File: src/rtl/blink_counter.sv
// blink_counter: prescaled WIDTH-bit time base driving the blinker currentCount bus.
// Modes: wrap-around (mode=0) and ping-pong up/down sweep (mode=1), with a
// programmable top limit and a synchronous, clamped load.
// Optional feature macro: BLINK_COUNTER_SNAPSHOT_EN adds snap/snapshot capture.
module blink_counter #(
   parameter int unsigned WIDTH      = 16,
   parameter int unsigned PRESCALE_W = 8
) (
   input  logic                  clk,
   input  logic                  rst_n,
   input  logic                  ena,
   input  logic [PRESCALE_W-1:0] prescale,
   input  logic [WIDTH-1:0]      limit,
   input  logic                  mode,
   input  logic                  load,
   input  logic [WIDTH-1:0]      load_value,
   output logic [WIDTH-1:0]      count,
   output logic                  tick,
   output logic                  wrap,
   output logic                  dir
`ifdef BLINK_COUNTER_SNAPSHOT_EN
   ,
   input  logic                  snap,
   output logic [WIDTH-1:0]      snapshot
`endif
);

   typedef enum logic {
      ST_UP   = 1'b0,
      ST_DOWN = 1'b1
   } state_t;

   state_t                  r_state;
   state_t                  w_state_n;
   logic [WIDTH-1:0]        r_count;
   logic [WIDTH-1:0]        w_count_n;
   logic [PRESCALE_W-1:0]   r_pre_cnt;
   logic [PRESCALE_W-1:0]   w_pre_n;
   logic                    r_tick;
   logic                    w_tick_n;
   logic                    r_wrap;
   logic                    w_wrap_n;
   logic                    r_dir;

   logic                    w_step;
   logic                    w_at_top;
   logic [WIDTH-1:0]        w_load_clamp;
   logic [WIDTH-1:0]        w_min_cnt_lim;

   // Step strobe and shared comparisons; a prescale below pre_cnt steps at once
   assign w_step        = (r_pre_cnt >= prescale);
   assign w_at_top      = (r_count >= limit);
   assign w_load_clamp  = (load_value < limit) ? load_value : limit;
   assign w_min_cnt_lim = (r_count < limit) ? r_count : limit;

   // Next-state, next-count and pulse generation
   always_comb begin
      w_state_n = r_state;
      w_count_n = r_count;
      w_pre_n   = r_pre_cnt;
      w_tick_n  = 1'b0;
      w_wrap_n  = 1'b0;

      if (load) begin
         w_count_n = w_load_clamp;
         w_pre_n   = '0;
      end else if (ena) begin
         if (w_step) begin
            w_pre_n  = '0;
            w_tick_n = 1'b1;
            if (!mode) begin
               w_state_n = ST_UP;
               if (w_at_top) begin
                  w_count_n = '0;
                  w_wrap_n  = 1'b1;
               end else begin
                  w_count_n = r_count + WIDTH'(1);
               end
            end else begin
               unique case (r_state)
                  ST_UP: begin
                     if (w_at_top) begin
                        w_state_n = ST_DOWN;
                        w_wrap_n  = 1'b1;
                        w_count_n = (limit == '0) ? '0 : (w_min_cnt_lim - WIDTH'(1));
                     end else begin
                        w_count_n = r_count + WIDTH'(1);
                     end
                  end
                  ST_DOWN: begin
                     if (r_count == '0) begin
                        w_state_n = ST_UP;
                        w_wrap_n  = 1'b1;
                        w_count_n = (limit == '0) ? '0 : WIDTH'(1);
                     end else begin
                        w_count_n = r_count - WIDTH'(1);
                     end
                  end
                  default: w_state_n = ST_UP;
               endcase
            end
         end else begin
            w_pre_n = r_pre_cnt + PRESCALE_W'(1);
         end
      end
   end

   // State and output registers
   always_ff @(posedge clk or negedge rst_n) begin
      if (!rst_n) begin
         r_state   <= ST_UP;
         r_count   <= '0;
         r_pre_cnt <= '0;
         r_tick    <= 1'b0;
         r_wrap    <= 1'b0;
         r_dir     <= 1'b0;
      end else begin
         r_state   <= w_state_n;
         r_count   <= w_count_n;
         r_pre_cnt <= w_pre_n;
         r_tick    <= w_tick_n;
         r_wrap    <= w_wrap_n;
         r_dir     <= (w_state_n == ST_DOWN);
      end
   end

   assign count = r_count;
   assign tick  = r_tick;
   assign wrap  = r_wrap;
   assign dir   = r_dir;

`ifdef BLINK_COUNTER_SNAPSHOT_EN
   logic [WIDTH-1:0] r_snapshot;

   // Capture the pre-update count whenever snap is high
   always_ff @(posedge clk or negedge rst_n) begin
      if (!rst_n) begin
         r_snapshot <= '0;
      end else if (snap) begin
         r_snapshot <= r_count;
      end
   end

   assign snapshot = r_snapshot;
`endif

endmodule
File: config.mk
export PLATFORM = asap7
export DESIGN_NAME = blink_counter
export DESIGN_NICKNAME = d
export VERILOG_FILES = /design/src/rtl/blink_counter.sv
export SDC_FILE = /design/constraint.sdc
export NUM_CORES = 1
export LEC_CHECK = 0
export ABC_AREA = 1
export BUFFER_PORTS_ARGS = -buffer_cell BUFx2_ASAP7_75t_R
export CAP_MARGIN = 20
export CORE_UTILIZATION = 55
export CORNER = BC
export DETAILED_ROUTE_END_ITERATION = 16
export PLACE_DENSITY = 0.8
export SLEW_MARGIN = 40
export SYNTH_ARGS = -nofsm -noshare
export SYNTH_HDL_FRONTEND = slang
export SYNTH_SLANG_ARGS = --single-unit
export TNS_END_PERCENT = 1
File: constraint.sdc
# times in ps, capacitances in fF
create_clock -name clk -period 320 [get_ports clk]
set_clock_uncertainty 5 [all_clocks]
set_input_delay 0 -clock clk [delete_from_list [all_inputs] [get_ports clk]]
set_output_delay 0 -clock clk [all_outputs]
set_load 0.5 [all_outputs]
==> flow_metrics.env, run 1 <==
export IMPL_syn_inst=610
export IMPL_top_usage_layer="M3"
export IMPL_cp_required_ps=345
export IMPL_drcViolationCount=0
export IMPL_netlist_area_sq_um=68.28
export IMPL_totalWireLength_microns=1643
export IMPL_first_pass_iters=3
export IMPL_hold_viol=0
export IMPL_yosysTopAreaCell="DFFASRHQNx1"
export IMPL_critPathArrivalTime_ps=345
export IMPL_tightest_slew_ps=122.8
export IMPL_ys_seq_elements=27
export IMPL_grt_m3_usage_pct=26.95
export IMPL_nNetsFinal=844
export IMPL_io_buffers=63
export IMPL_overflow=0
export IMPL_grtUsagem2_pct=24.20
export IMPL_clock_sinks=27
export IMPL_grt_max_degree=32
export IMPL_fmax_mhz=3129
export IMPL_synth_top_cells_by_count="INVx1 (86), AOI21x1 (73), NAND2x1 (70), NOR2x1 (69), OAI21x1 (36)"
export IMPL_diodes=0
export IMPL_status="finished, final reports clean"
export IMPL_yosys_area_top_type_share_pct=14.99
export IMPL_p_leak_uw=0.05076
export IMPL_cp_slowest_cell="DFFASRHQNx1"
export IMPL_htreeDepth=1
export IMPL_grt_pass1_wl_microns=2648
export IMPL_clockRootBuffer="BUFx4"
export IMPL_fin_crit_ps=319.6
export IMPL_wl_m2_microns=543
export IMPL_drive_above_1_share_pct=41.10
export IMPL_async_flop_share_pct=100.0
export IMPL_multi_input_area_sq_um=50.94
export IMPL_crit_top_cell="OAI21x1"
export IMPL_cts_buffers=3
export IMPL_ff_latch_area_sq_um=10.24
export IMPL_dp_cells=789
export IMPL_fin_cells=878
export IMPL_ir_drop_mv=4.506
export IMPL_synth_most_common_cell="INVx1"
export IMPL_wl_m3_microns=919
export IMPL_grt_use_total_pct=11.41
export IMPL_place_congestion=0.5949
export IMPL_clk_latency_ps=44
export IMPL_grt_setup_unrepaired="yes"
export IMPL_ys_seq_area_share_pct=14.99
export IMPL_vias=5887
export IMPL_path_clk_slew_ps=25
export IMPL_slew_viol_final=0
export IMPL_row_count=40
export IMPL_ys_flop_type="DFFASRHQNx1"
export IMPL_route_m4_wl_microns=147
export IMPL_grtUsagem4_pct=1.514
export IMPL_setup_viol=0
export IMPL_wire_per_inst_microns=1.871
export IMPL_fill_cells=566
export IMPL_die_w_microns=13.14
export IMPL_fp_coreArea_sq_um=119.6
export IMPL_worst_path_buf_inv=4
export IMPL_synth_distinct_cells=41
export IMPL_cp_start_kind="register"
export IMPL_slew_headroom_pct=61.62
export IMPL_cpPeakStageDelay_ps=48
export IMPL_design_die_area_sq_um=172.7
export IMPL_min_period_over_period_pct=99.86
export IMPL_critPathTopFamily="simple AND/OR/NAND/NOR gates"
export IMPL_cap_violations=0
export IMPL_clockBufferDepth=2
export IMPL_start_util_pct=57.11
export IMPL_die_h_microns=13.14
export IMPL_synthToLayoutAreaGrowth_pct=24.62
export IMPL_power_density_nw_per_um2=12290
export IMPL_grt_pass1_vias=5636
export IMPL_cts_tree="built"
export IMPL_hold_class="primary input to register"
export IMPL_yosys_warnings=1
export IMPL_via_per_inst=6.705
export IMPL_path_class="register to register"
export IMPL_path_max_fanout=7
export IMPL_syn_area_per_cell_sq_um=0.1119
export IMPL_yosys_top_cells_area="DFFASRHQNx1 (15%), AOI21x1 (12%), NAND2x1 (9.0%)"
export IMPL_ios=64
export IMPL_hpwlAfterDp_microns=1287
export IMPL_ant_nets=0
export IMPL_timing_hold_ws_ps=0.9913
export IMPL_cp_end_kind="register"
export IMPL_crit_path_cell_trace="BUFx3, NOR2x1, AOI21x1, OAI21x1, INVx1, OAI21x1, INVx3, BUFx6f, AOI21x1, NOR2x2, NOR3x1, NAND2x2, NOR2x2, XNOR2x1, NOR2x1, OAI21x1, AOI22x1"
export IMPL_drt_initial_drc_count=67
==> where the power goes <==
group | internal (uW) | leakage (uW) | switching, uW
sequential | 129 | 0.00303 | 24.9
combinational | 385 | 0.0474 | 433
clock | 25.0 | 0.000294 | 48.1
==> layout make-up <==
| class | count | area share, % |
|---|---|---|
| Tap cell | 80 | 2.742 |
| Tie cell | 27 | 1.388 |
| Inverter | 94 | 5.021 |
| Clock inverter | 1 | 0.1028 |
| Clock buffer | 3 | 0.3598 |
| Timing Repair Buffer | 195 | 18.49 |
| Multi-Input combinational cell | 451 | 59.87 |
| Sequential cell | 27 | 12.03 |
==> state kept, by name (all words and copies together) (netlist names) <==
register   count
wrap           1
r_pre_cnt      8
dir            1
count         16
tick           1
==> stage by stage <==
stage	setup TNS, ps	area (sq um)	utilization [%]	setup slack (ps)	power (uW)
floorplan	0	69.42	-	2.488	778.2
global placement	0	77.54	64.85	4.665	897.9
detailed placement	-1.681	77.54	64.85	-0.9882	906.4
CTS	0	83.05	69.46	0.07552	1002
global route	-48.93	85.09	71.17	-8.582	1078
finish	0	85.09	71.17	0.4482	1045
==> placed cells by master (no fill, tap or decap), drive strengths merged, types with 2 or more instances in the layout <==
master	n
AND2	27
AND3	16
AND4	4
AND5	2
AO21	17
AO22	9
AO221	3
AO32	6
AOI21	73
AOI22	7
BUF	198
DFFASRHQN	27
INV	95
MAJ	5
NAND2	75
NOR2	79
NOR3	17
OA21	21
OAI21	36
OAI22	4
OR2	2
OR4	4
TIEHI	27
XNOR2	8
XOR2	32
==> cells by family after synthesis <==
family                   synth area share, %
AO/OA/AOI/OAI                          30.32
XOR/XNOR                               9.460
AND/OR/NAND/NOR                        33.01
adder cells (fa/ha/maj)               0.9609
buffers and inverters                  11.19
other                                0.06406
flip-flops                             14.99
==> worst register-to-register path, stage delays in order (launching register included) <==
cell,delay (ps)
DFFASRHQNx1,48
BUFx3,21
NOR2x1,13
AOI21x1,11
OAI21x1,9
INVx1,9
OAI21x1,18
INVx3,18
BUFx6f,16
AOI21x1,10
NOR2x2,13
NOR3x1,21
NAND2x2,24
NOR2x2,16
XNOR2x1,18
NOR2x1,10
OAI21x1,10
AOI22x1,15
==> path summary, 6_finish.rpt <==
kind	from	to	slack, ps	cells after the start
min in group asynchronous	rst_n	count[3]	6	5
worst max-delay path	count[14]	count[8]	0.4	17
worst min-delay path	mode	count[11]	1	5
worst min register to register	count[9]	count[9]	44	1
max in group asynchronous	rst_n	count[13]	277	5
worst max register to register	count[14]	count[8]	0.4	17
==> layer usage <==
| layer | vias to the layer above | share of wire (%) |
|---|---|---|
| M7 | - | 0 |
| M6 | 0 | 0 |
| M5 | 0 | 2.0 |
| M4 | 37 | 8.9 |
| M3 | 329 | 56 |
| M2 | 3202 | 33 |
| M1 | 2319 | - |
==> timing repair <==
| action | in CTS | in global routing |
|---|---|---|
| resized for setup | 2 | 8 |
| setup buffers | 1 | 16 |
| endpoints found under the hold margin | 50 | 0 |
| setup endpoints to repair | 3 | 14 |
| pin swaps | 2 | 22 |
| hold buffers | 68 | 0 |
Note: power is estimated with default switching activity, not from simulation.
==> run 2: changes to the inputs <==
Settings changed: SETUP_SLACK_MARGIN from default to 5.0.
==> run 2 against run 1 <==
  * The run now ends with negative setup slack unresolved
  * Largest power group unchanged
  * Non-clock buffer count fell by 3
  * Global-route usage is essentially flat
  * First-iteration DRC count decreased by 1.5%
  * Highest routed layer unchanged
  * Clock power increased by 0.5%
  * Critical path type unchanged
  * Largest cell class unchanged
  * Sequential share of layout area about the same
==> flow_metrics.env, run 2 (synthesized netlist as in run 1, its figures left out) <==
export IMPL_crit_path_cell_trace="BUFx3, NAND2x1, AOI21x1, INVx1, AOI21x1, OAI21x1, NAND2x2, BUFx3, AOI21x1, NOR2x2, NAND2x2, NOR2x2, NAND2x2, NOR2x2, XNOR2x1, NOR2x1, OAI21x1, AOI22x1"
export IMPL_first_pass_iters=4
export IMPL_htreeDepth=1
export IMPL_hold_viol=0
export IMPL_tightest_slew_ps=118.0
export IMPL_start_util_pct=57.11
export IMPL_path_clk_slew_ps=25
export IMPL_cp_end_kind="register"
export IMPL_ios=64
export IMPL_status="complete, but fails checks"
export IMPL_totalWireLength_microns=1662
export IMPL_power_density_nw_per_um2=12270
export IMPL_cts_buffers=3
export IMPL_row_count=40
export IMPL_setup_viol=1
export IMPL_path_max_fanout=7
export IMPL_fin_ws_ps=-0.07727
export IMPL_ant_nets=0
export IMPL_p_clk_share_pct=7.1
export IMPL_diodes=0
export IMPL_die_w_microns=13.14
export IMPL_io_buffers=63
export IMPL_nNetsFinal=841
export IMPL_grt_setup_unrepaired="yes"
export IMPL_clockRootBuffer="BUFx4"
export IMPL_overflow=0
export IMPL_fmax_mhz=3124
export IMPL_p_int_uw=532.8
export IMPL_route_m4_wl_microns=148
export IMPL_ff_latch_area_sq_um=10.24
export IMPL_wire_per_inst_microns=1.899
export IMPL_wl_m2_microns=551
export IMPL_final_cell_mix="BUFx2 (131), INVx1 (86), AOI21x1 (73)"
export IMPL_cp_required_ps=346
export IMPL_drt_initial_drc_count=66
export IMPL_cap_violations=0
export IMPL_drive_above_1_share_pct=41.01
export IMPL_final_common_cell="BUFx2"
export IMPL_grt_pass1_vias=5651
export IMPL_worst_path_buf_inv=3
export IMPL_clock_sinks=27
export IMPL_cpPeakStageDelay_ps=55
export IMPL_via_per_inst=6.714
export IMPL_slew_viol_final=0
export IMPL_critPathTopFamily="simple AND/OR/NAND/NOR gates"
export IMPL_clk_latency_ps=45
export IMPL_multi_input_area_sq_um=50.94
export IMPL_fill_cells=594
export IMPL_wl_m3_microns=923
export IMPL_cp_start_kind="register"
export IMPL_clockBufferDepth=2
export IMPL_ir_drop_mv=4.815
export IMPL_path_class="register to register"
export IMPL_grt_use_total_pct=11.41
export IMPL_p_sw_share_pct=48.82
export IMPL_grt_pass1_wl_microns=2651
export IMPL_critPathArrivalTime_ps=346
export IMPL_grt_max_degree=32
export IMPL_slew_headroom_pct=63.11
export IMPL_fp_coreArea_sq_um=119.6
export IMPL_total_power_uw=1041
export IMPL_comb_power_share_pct=78.0
export IMPL_hold_class="primary input to register"
export IMPL_die_h_microns=13.14
export IMPL_drcViolationCount=0
export IMPL_min_period_over_period_pct=100.0
export IMPL_fin_crit_ps=320.1
export IMPL_timing_hold_ws_ps=1.418
export IMPL_design_die_area_sq_um=172.7
export IMPL_largest_reg_flops=16
export IMPL_vias=5875
export IMPL_seq_power_share_pct=14.9
export IMPL_p_sw_uw=508.3
export IMPL_p_leak_uw=0.05056
export IMPL_failed_checks="negative setup slack"
export IMPL_cts_tree="built"
export IMPL_cp_slowest_cell="DFFASRHQNx1"
export IMPL_synthToLayoutAreaGrowth_pct=24.26
export IMPL_hpwlAfterDp_microns=1290
export IMPL_place_congestion=0.6124
[run 2: changes by cell type in the layout (fill, tap and decap cells not counted)]
cell,previous run,this run
AND3x1,15,14
AND3x2,1,2
BUFx3,54,51
INVx1,85,86
INVx2,7,5
INVx3,2,3
INVx4,1,0
INVx5,0,1
NOR2x1,67,65
NOR2x2,12,14
NOR3x1,13,14
NOR3x2,4,3
[run 2: worst paths after layout]
| kind | depth (start not counted) | start | slack, ps | endpoint |
|---|---|---|---|---|
| hold reg to reg | 1 | count[9] | 45 | count[9] |
| hold / removal | 5 | mode | 1 | count[11] |
| setup / recovery | 18 | count[1] | -0.08 | count[8] |
| min in group asynchronous | 5 | rst_n | 7 | r_pre_cnt[5] |
| max in group asynchronous | 5 | rst_n | 279 | count[0] |
| setup reg to reg | 18 | count[1] | -0.08 | count[8] |
[run 2: power groups by stage]
stage	clock network (uW)	registers (uW)	logic [uW]
6_report	73.5	155	812
5_1_grt	76.2	157	841
4_1_cts	72.9	155	772
3_5_place_dp	0	160	728
3_3_place_gp	0	159	719
2_1_floorplan	0	142	636
[run 2: what timing repair did]
item,CTS,global route
setup buffers,5,17
pin swaps,3,24
hold buffers,68,0
endpoints found under the hold margin,51,0
endpoints found under the setup margin,15,17
gates resized for setup,10,10
[run 2: through the flow]
step	area [sq um]	util, %	cells	setup slack (ps)	TNS (ps)
2_1_floorplan	69.42	-	636	2.929	0
5_1_grt	84.84	70.96	875	-9.273	-60.27
4_1_cts	82.81	69.27	858	3.082	0
6_report	84.84	70.96	875	-0.07727	-0.07727
3_3_place_gp	76.60	64.07	781	0.6989	0
3_5_place_dp	76.60	64.07	781	-5.718	-22.24
[run 2: worst min-delay path, stage by stage]
cell and delay, ps:
BUFx2 10, BUFx2 19, OA21x2 20, OAI21x1 7, AOI21x1 6
[run 2: area by class of cell]
cell class                 count  share of cell area (%)
multi-input combinational    451                   60.04
timing repair buffer         192                   18.23
sequential                    27                   12.06
inverter                      94                   5.035
tap                           80                   2.750
tie                           27                   1.392
clock buffer                   3                  0.3609
clock inverter                 1                  0.1203
[run 2: per-layer routing]
layer | up-vias | global-route usage, % | part of all wire [%]
M7 | - | 0 | 0
M6 | 0 | 0 | 0
M5 | 0 | 1.980 | 2.3
M4 | 40 | 2.260 | 8.9
M3 | 352 | 26.16 | 56
M2 | 3169 | 24.13 | 33
M1 | 2314 | - | -
==> run 3: changes to the inputs <==
Settings changed: CELL_PAD_IN_SITES_DETAIL_PLACEMENT from default to 0, CELL_PAD_IN_SITES_GLOBAL_PLACEMENT from default to 1, CORE_UTILIZATION 55 to 42, PLACE_DENSITY 0.8 to 0.79.
==> run 3 against run 2 <==
  * Largest power group unchanged
  * Non-clock buffer count up 39
  * Highest routed layer unchanged
  * Combinational power up 6.4%
  * Critical path type unchanged
  * Worst setup slack better by 2.6 ps
  * First-iteration DRC count up 42%
  * Via count up 2.3%
  * Hold slack better by 0.72 ps
  * Cell count up 5.8%
  * Sequential share of layout area down 0.53 points
  * The run now ends clean
  * Die area up 26%
==> flow_metrics.env, run 3 (synthesized netlist as in run 1, its figures left out) <==
export IMPL_clk_latency_ps=44
export IMPL_cts_tree="built"
export IMPL_hpwlAfterDp_microns=1397
export IMPL_cp_endpoint="count[11]"
export IMPL_clockRootBuffer="BUFx4"
export IMPL_cp_startpoint="count[11]"
export IMPL_path_clk_slew_ps=25
export IMPL_tns_ps=0
export IMPL_cp_end_kind="register"
export IMPL_p_int_uw=577.2
export IMPL_power_density_nw_per_um2=12290
export IMPL_cap_violations=0
export IMPL_regToRegSetupSlack_ps=3
export IMPL_p_sw_uw=513.4
export IMPL_final_common_cell="BUFx2"
export IMPL_via_per_inst=6.488
export IMPL_io_buffers=63
export IMPL_critPathArrivalTime_ps=345
export IMPL_final_cell_mix="BUFx2 (132), INVx1 (86), BUFx3 (86)"
export IMPL_holdCritStartpoint="limit[14]"
export IMPL_highest_layer="M5"
export IMPL_die_h_microns=14.75
export IMPL_ir_drop_mv=3.462
export IMPL_wl_m3_microns=940
export IMPL_htreeDepth=1
export IMPL_first_pass_iters=4
export IMPL_largest_reg_flops=16
export IMPL_ios=64
export IMPL_wl_m2_microns=622
export IMPL_final_core_util_pct=56.29
export IMPL_fp_coreArea_sq_um=157.6
export IMPL_rr_worst_depth=18
export IMPL_slew_headroom_pct=66.10
export IMPL_slew_viol_final=0
export IMPL_fin_ws_ps=2.546
export IMPL_comb_power_share_pct=79.2
export IMPL_seq_power_share_pct=14.2
export IMPL_row_count=46
export IMPL_grt_pass1_vias=5739
export IMPL_min_period_over_period_pct=99.20
export IMPL_cts_buffers=3
export IMPL_drive_above_1_share_pct=43.41
export IMPL_clock_sinks=27
export IMPL_place_ws_ps=-7.511
export IMPL_die_w_microns=14.75
export IMPL_grt_use_total_pct=9.841
export IMPL_design_die_area_sq_um=217.6
export IMPL_nNetsFinal=880
export IMPL_diodes=0
export IMPL_status="finished, final reports clean"
export IMPL_grt_max_degree=32
export IMPL_p_sw_share_pct=47.07
export IMPL_path_class="register to register"
export IMPL_grt_setup_unrepaired="yes"
export IMPL_setup_viol=0
export IMPL_start_util_pct=43.32
export IMPL_p_leak_uw=0.05425
export IMPL_r2r_end="count[11]"
export IMPL_reg2reg_from="count[11]"
export IMPL_tightest_slew_ps=108.5
export IMPL_hold_class="primary input to register"
export IMPL_path_max_fanout=7
export IMPL_hold_viol=0
export IMPL_p_clk_share_pct=6.6
export IMPL_totalWireLength_microns=1730
export IMPL_cp_required_ps=348
export IMPL_drcViolationCount=0
export IMPL_route_m4_wl_microns=134
export IMPL_fmax_mhz=3150
export IMPL_wire_per_inst_microns=1.868
export IMPL_clockBufferDepth=2
export IMPL_place_congestion=0.5752
export IMPL_overflow=0
export IMPL_synthToLayoutAreaGrowth_pct=29.94
export IMPL_cp_start_kind="register"
export IMPL_grt_pass1_wl_microns=2719
export IMPL_vias=6008
export IMPL_ant_nets=0
export IMPL_fin_crit_ps=317.5
export IMPL_fill_cells=847
export IMPL_drt_initial_drc_count=94
run 3: power groups by stage:
stage / combinational, uW / sequential (uW) / clock, uW
floorplan: 636 / 142 / 0
global placement: 780 / 158 / 0
detailed placement: 787 / 159 / 0
CTS: 832 / 155 / 73.0
global route: 899 / 156 / 75.9
finish: 864 / 155 / 72.4
run 3: per-layer routing:
| metal | up-vias | GRT usage (%) |
|---|---|---|
| M3 | 264 | 22.73 |
| M5 | 0 | 1.429 |
| M4 | 32 | 1.593 |
| M1 | 2392 | - |
| M7 | - | 0 |
| M6 | 0 | 0 |
| M2 | 3320 | 21.15 |
run 3: layout make-up:
class | instances | area [sq um] | share of cell area, %
clock buffers | 3 | 0.3062 | 0.3451
tie cells | 27 | 1.181 | 1.331
inverters | 94 | 4.257 | 4.799
repair buffers | 231 | 19.13 | 21.56
multi-input cells | 451 | 50.84 | 57.30
flip-flops and latches | 27 | 10.24 | 11.54
well taps | 92 | 2.683 | 3.024
clock inverters | 1 | 0.08748 | 0.09860
run 3: worst min-delay path by stage:
stage                               to  cells after the start
after floorplan               count[0]                      0
after global placement    r_pre_cnt[5]                      1
after detailed placement  r_pre_cnt[4]                      1
after CTS                    count[14]                      6
after global routing         count[14]                      6
final                        count[14]                      6
run 3: repair_timing:
item | in CTS | in global routing
setup buffers | 13 | 17
setup endpoints to repair | 14 | 16
hold endpoints to repair | 50 | 0
resized for setup | 4 | 8
pin swaps | 16 | 28
hold buffers | 69 | 0
run 3: metrics by stage:
stage	hold WS (ps)	total power, uW	cell area, sq um	std cells
2_1_floorplan	-21.90	778.3	69.42	636
5_1_grt	3.027	1131	88.72	926
4_1_cts	0.9556	1059	86.66	909
3_5_place_dp	14.00	946.4	79.81	823
6_report	2.135	1091	88.72	926
3_3_place_gp	14.14	938.6	79.81	823
run 3: worst max-delay path, cell delays in order (launching register included):
cell	delay, ps
DFFASRHQNx1	54
BUFx3	20
INVx2	6
MAJx2	19
AOI21x1	8
OAI21x1	17
BUFx6f	18
BUFx4f	17
NOR3x1	14
NOR2x1	18
NAND2x2	10
NOR2x2	10
NAND2x2	13
BUFx3	18
NOR3x1	14
OAI21x1	10
AOI21x1	11
OAI21x1	10
AOI21x1	9
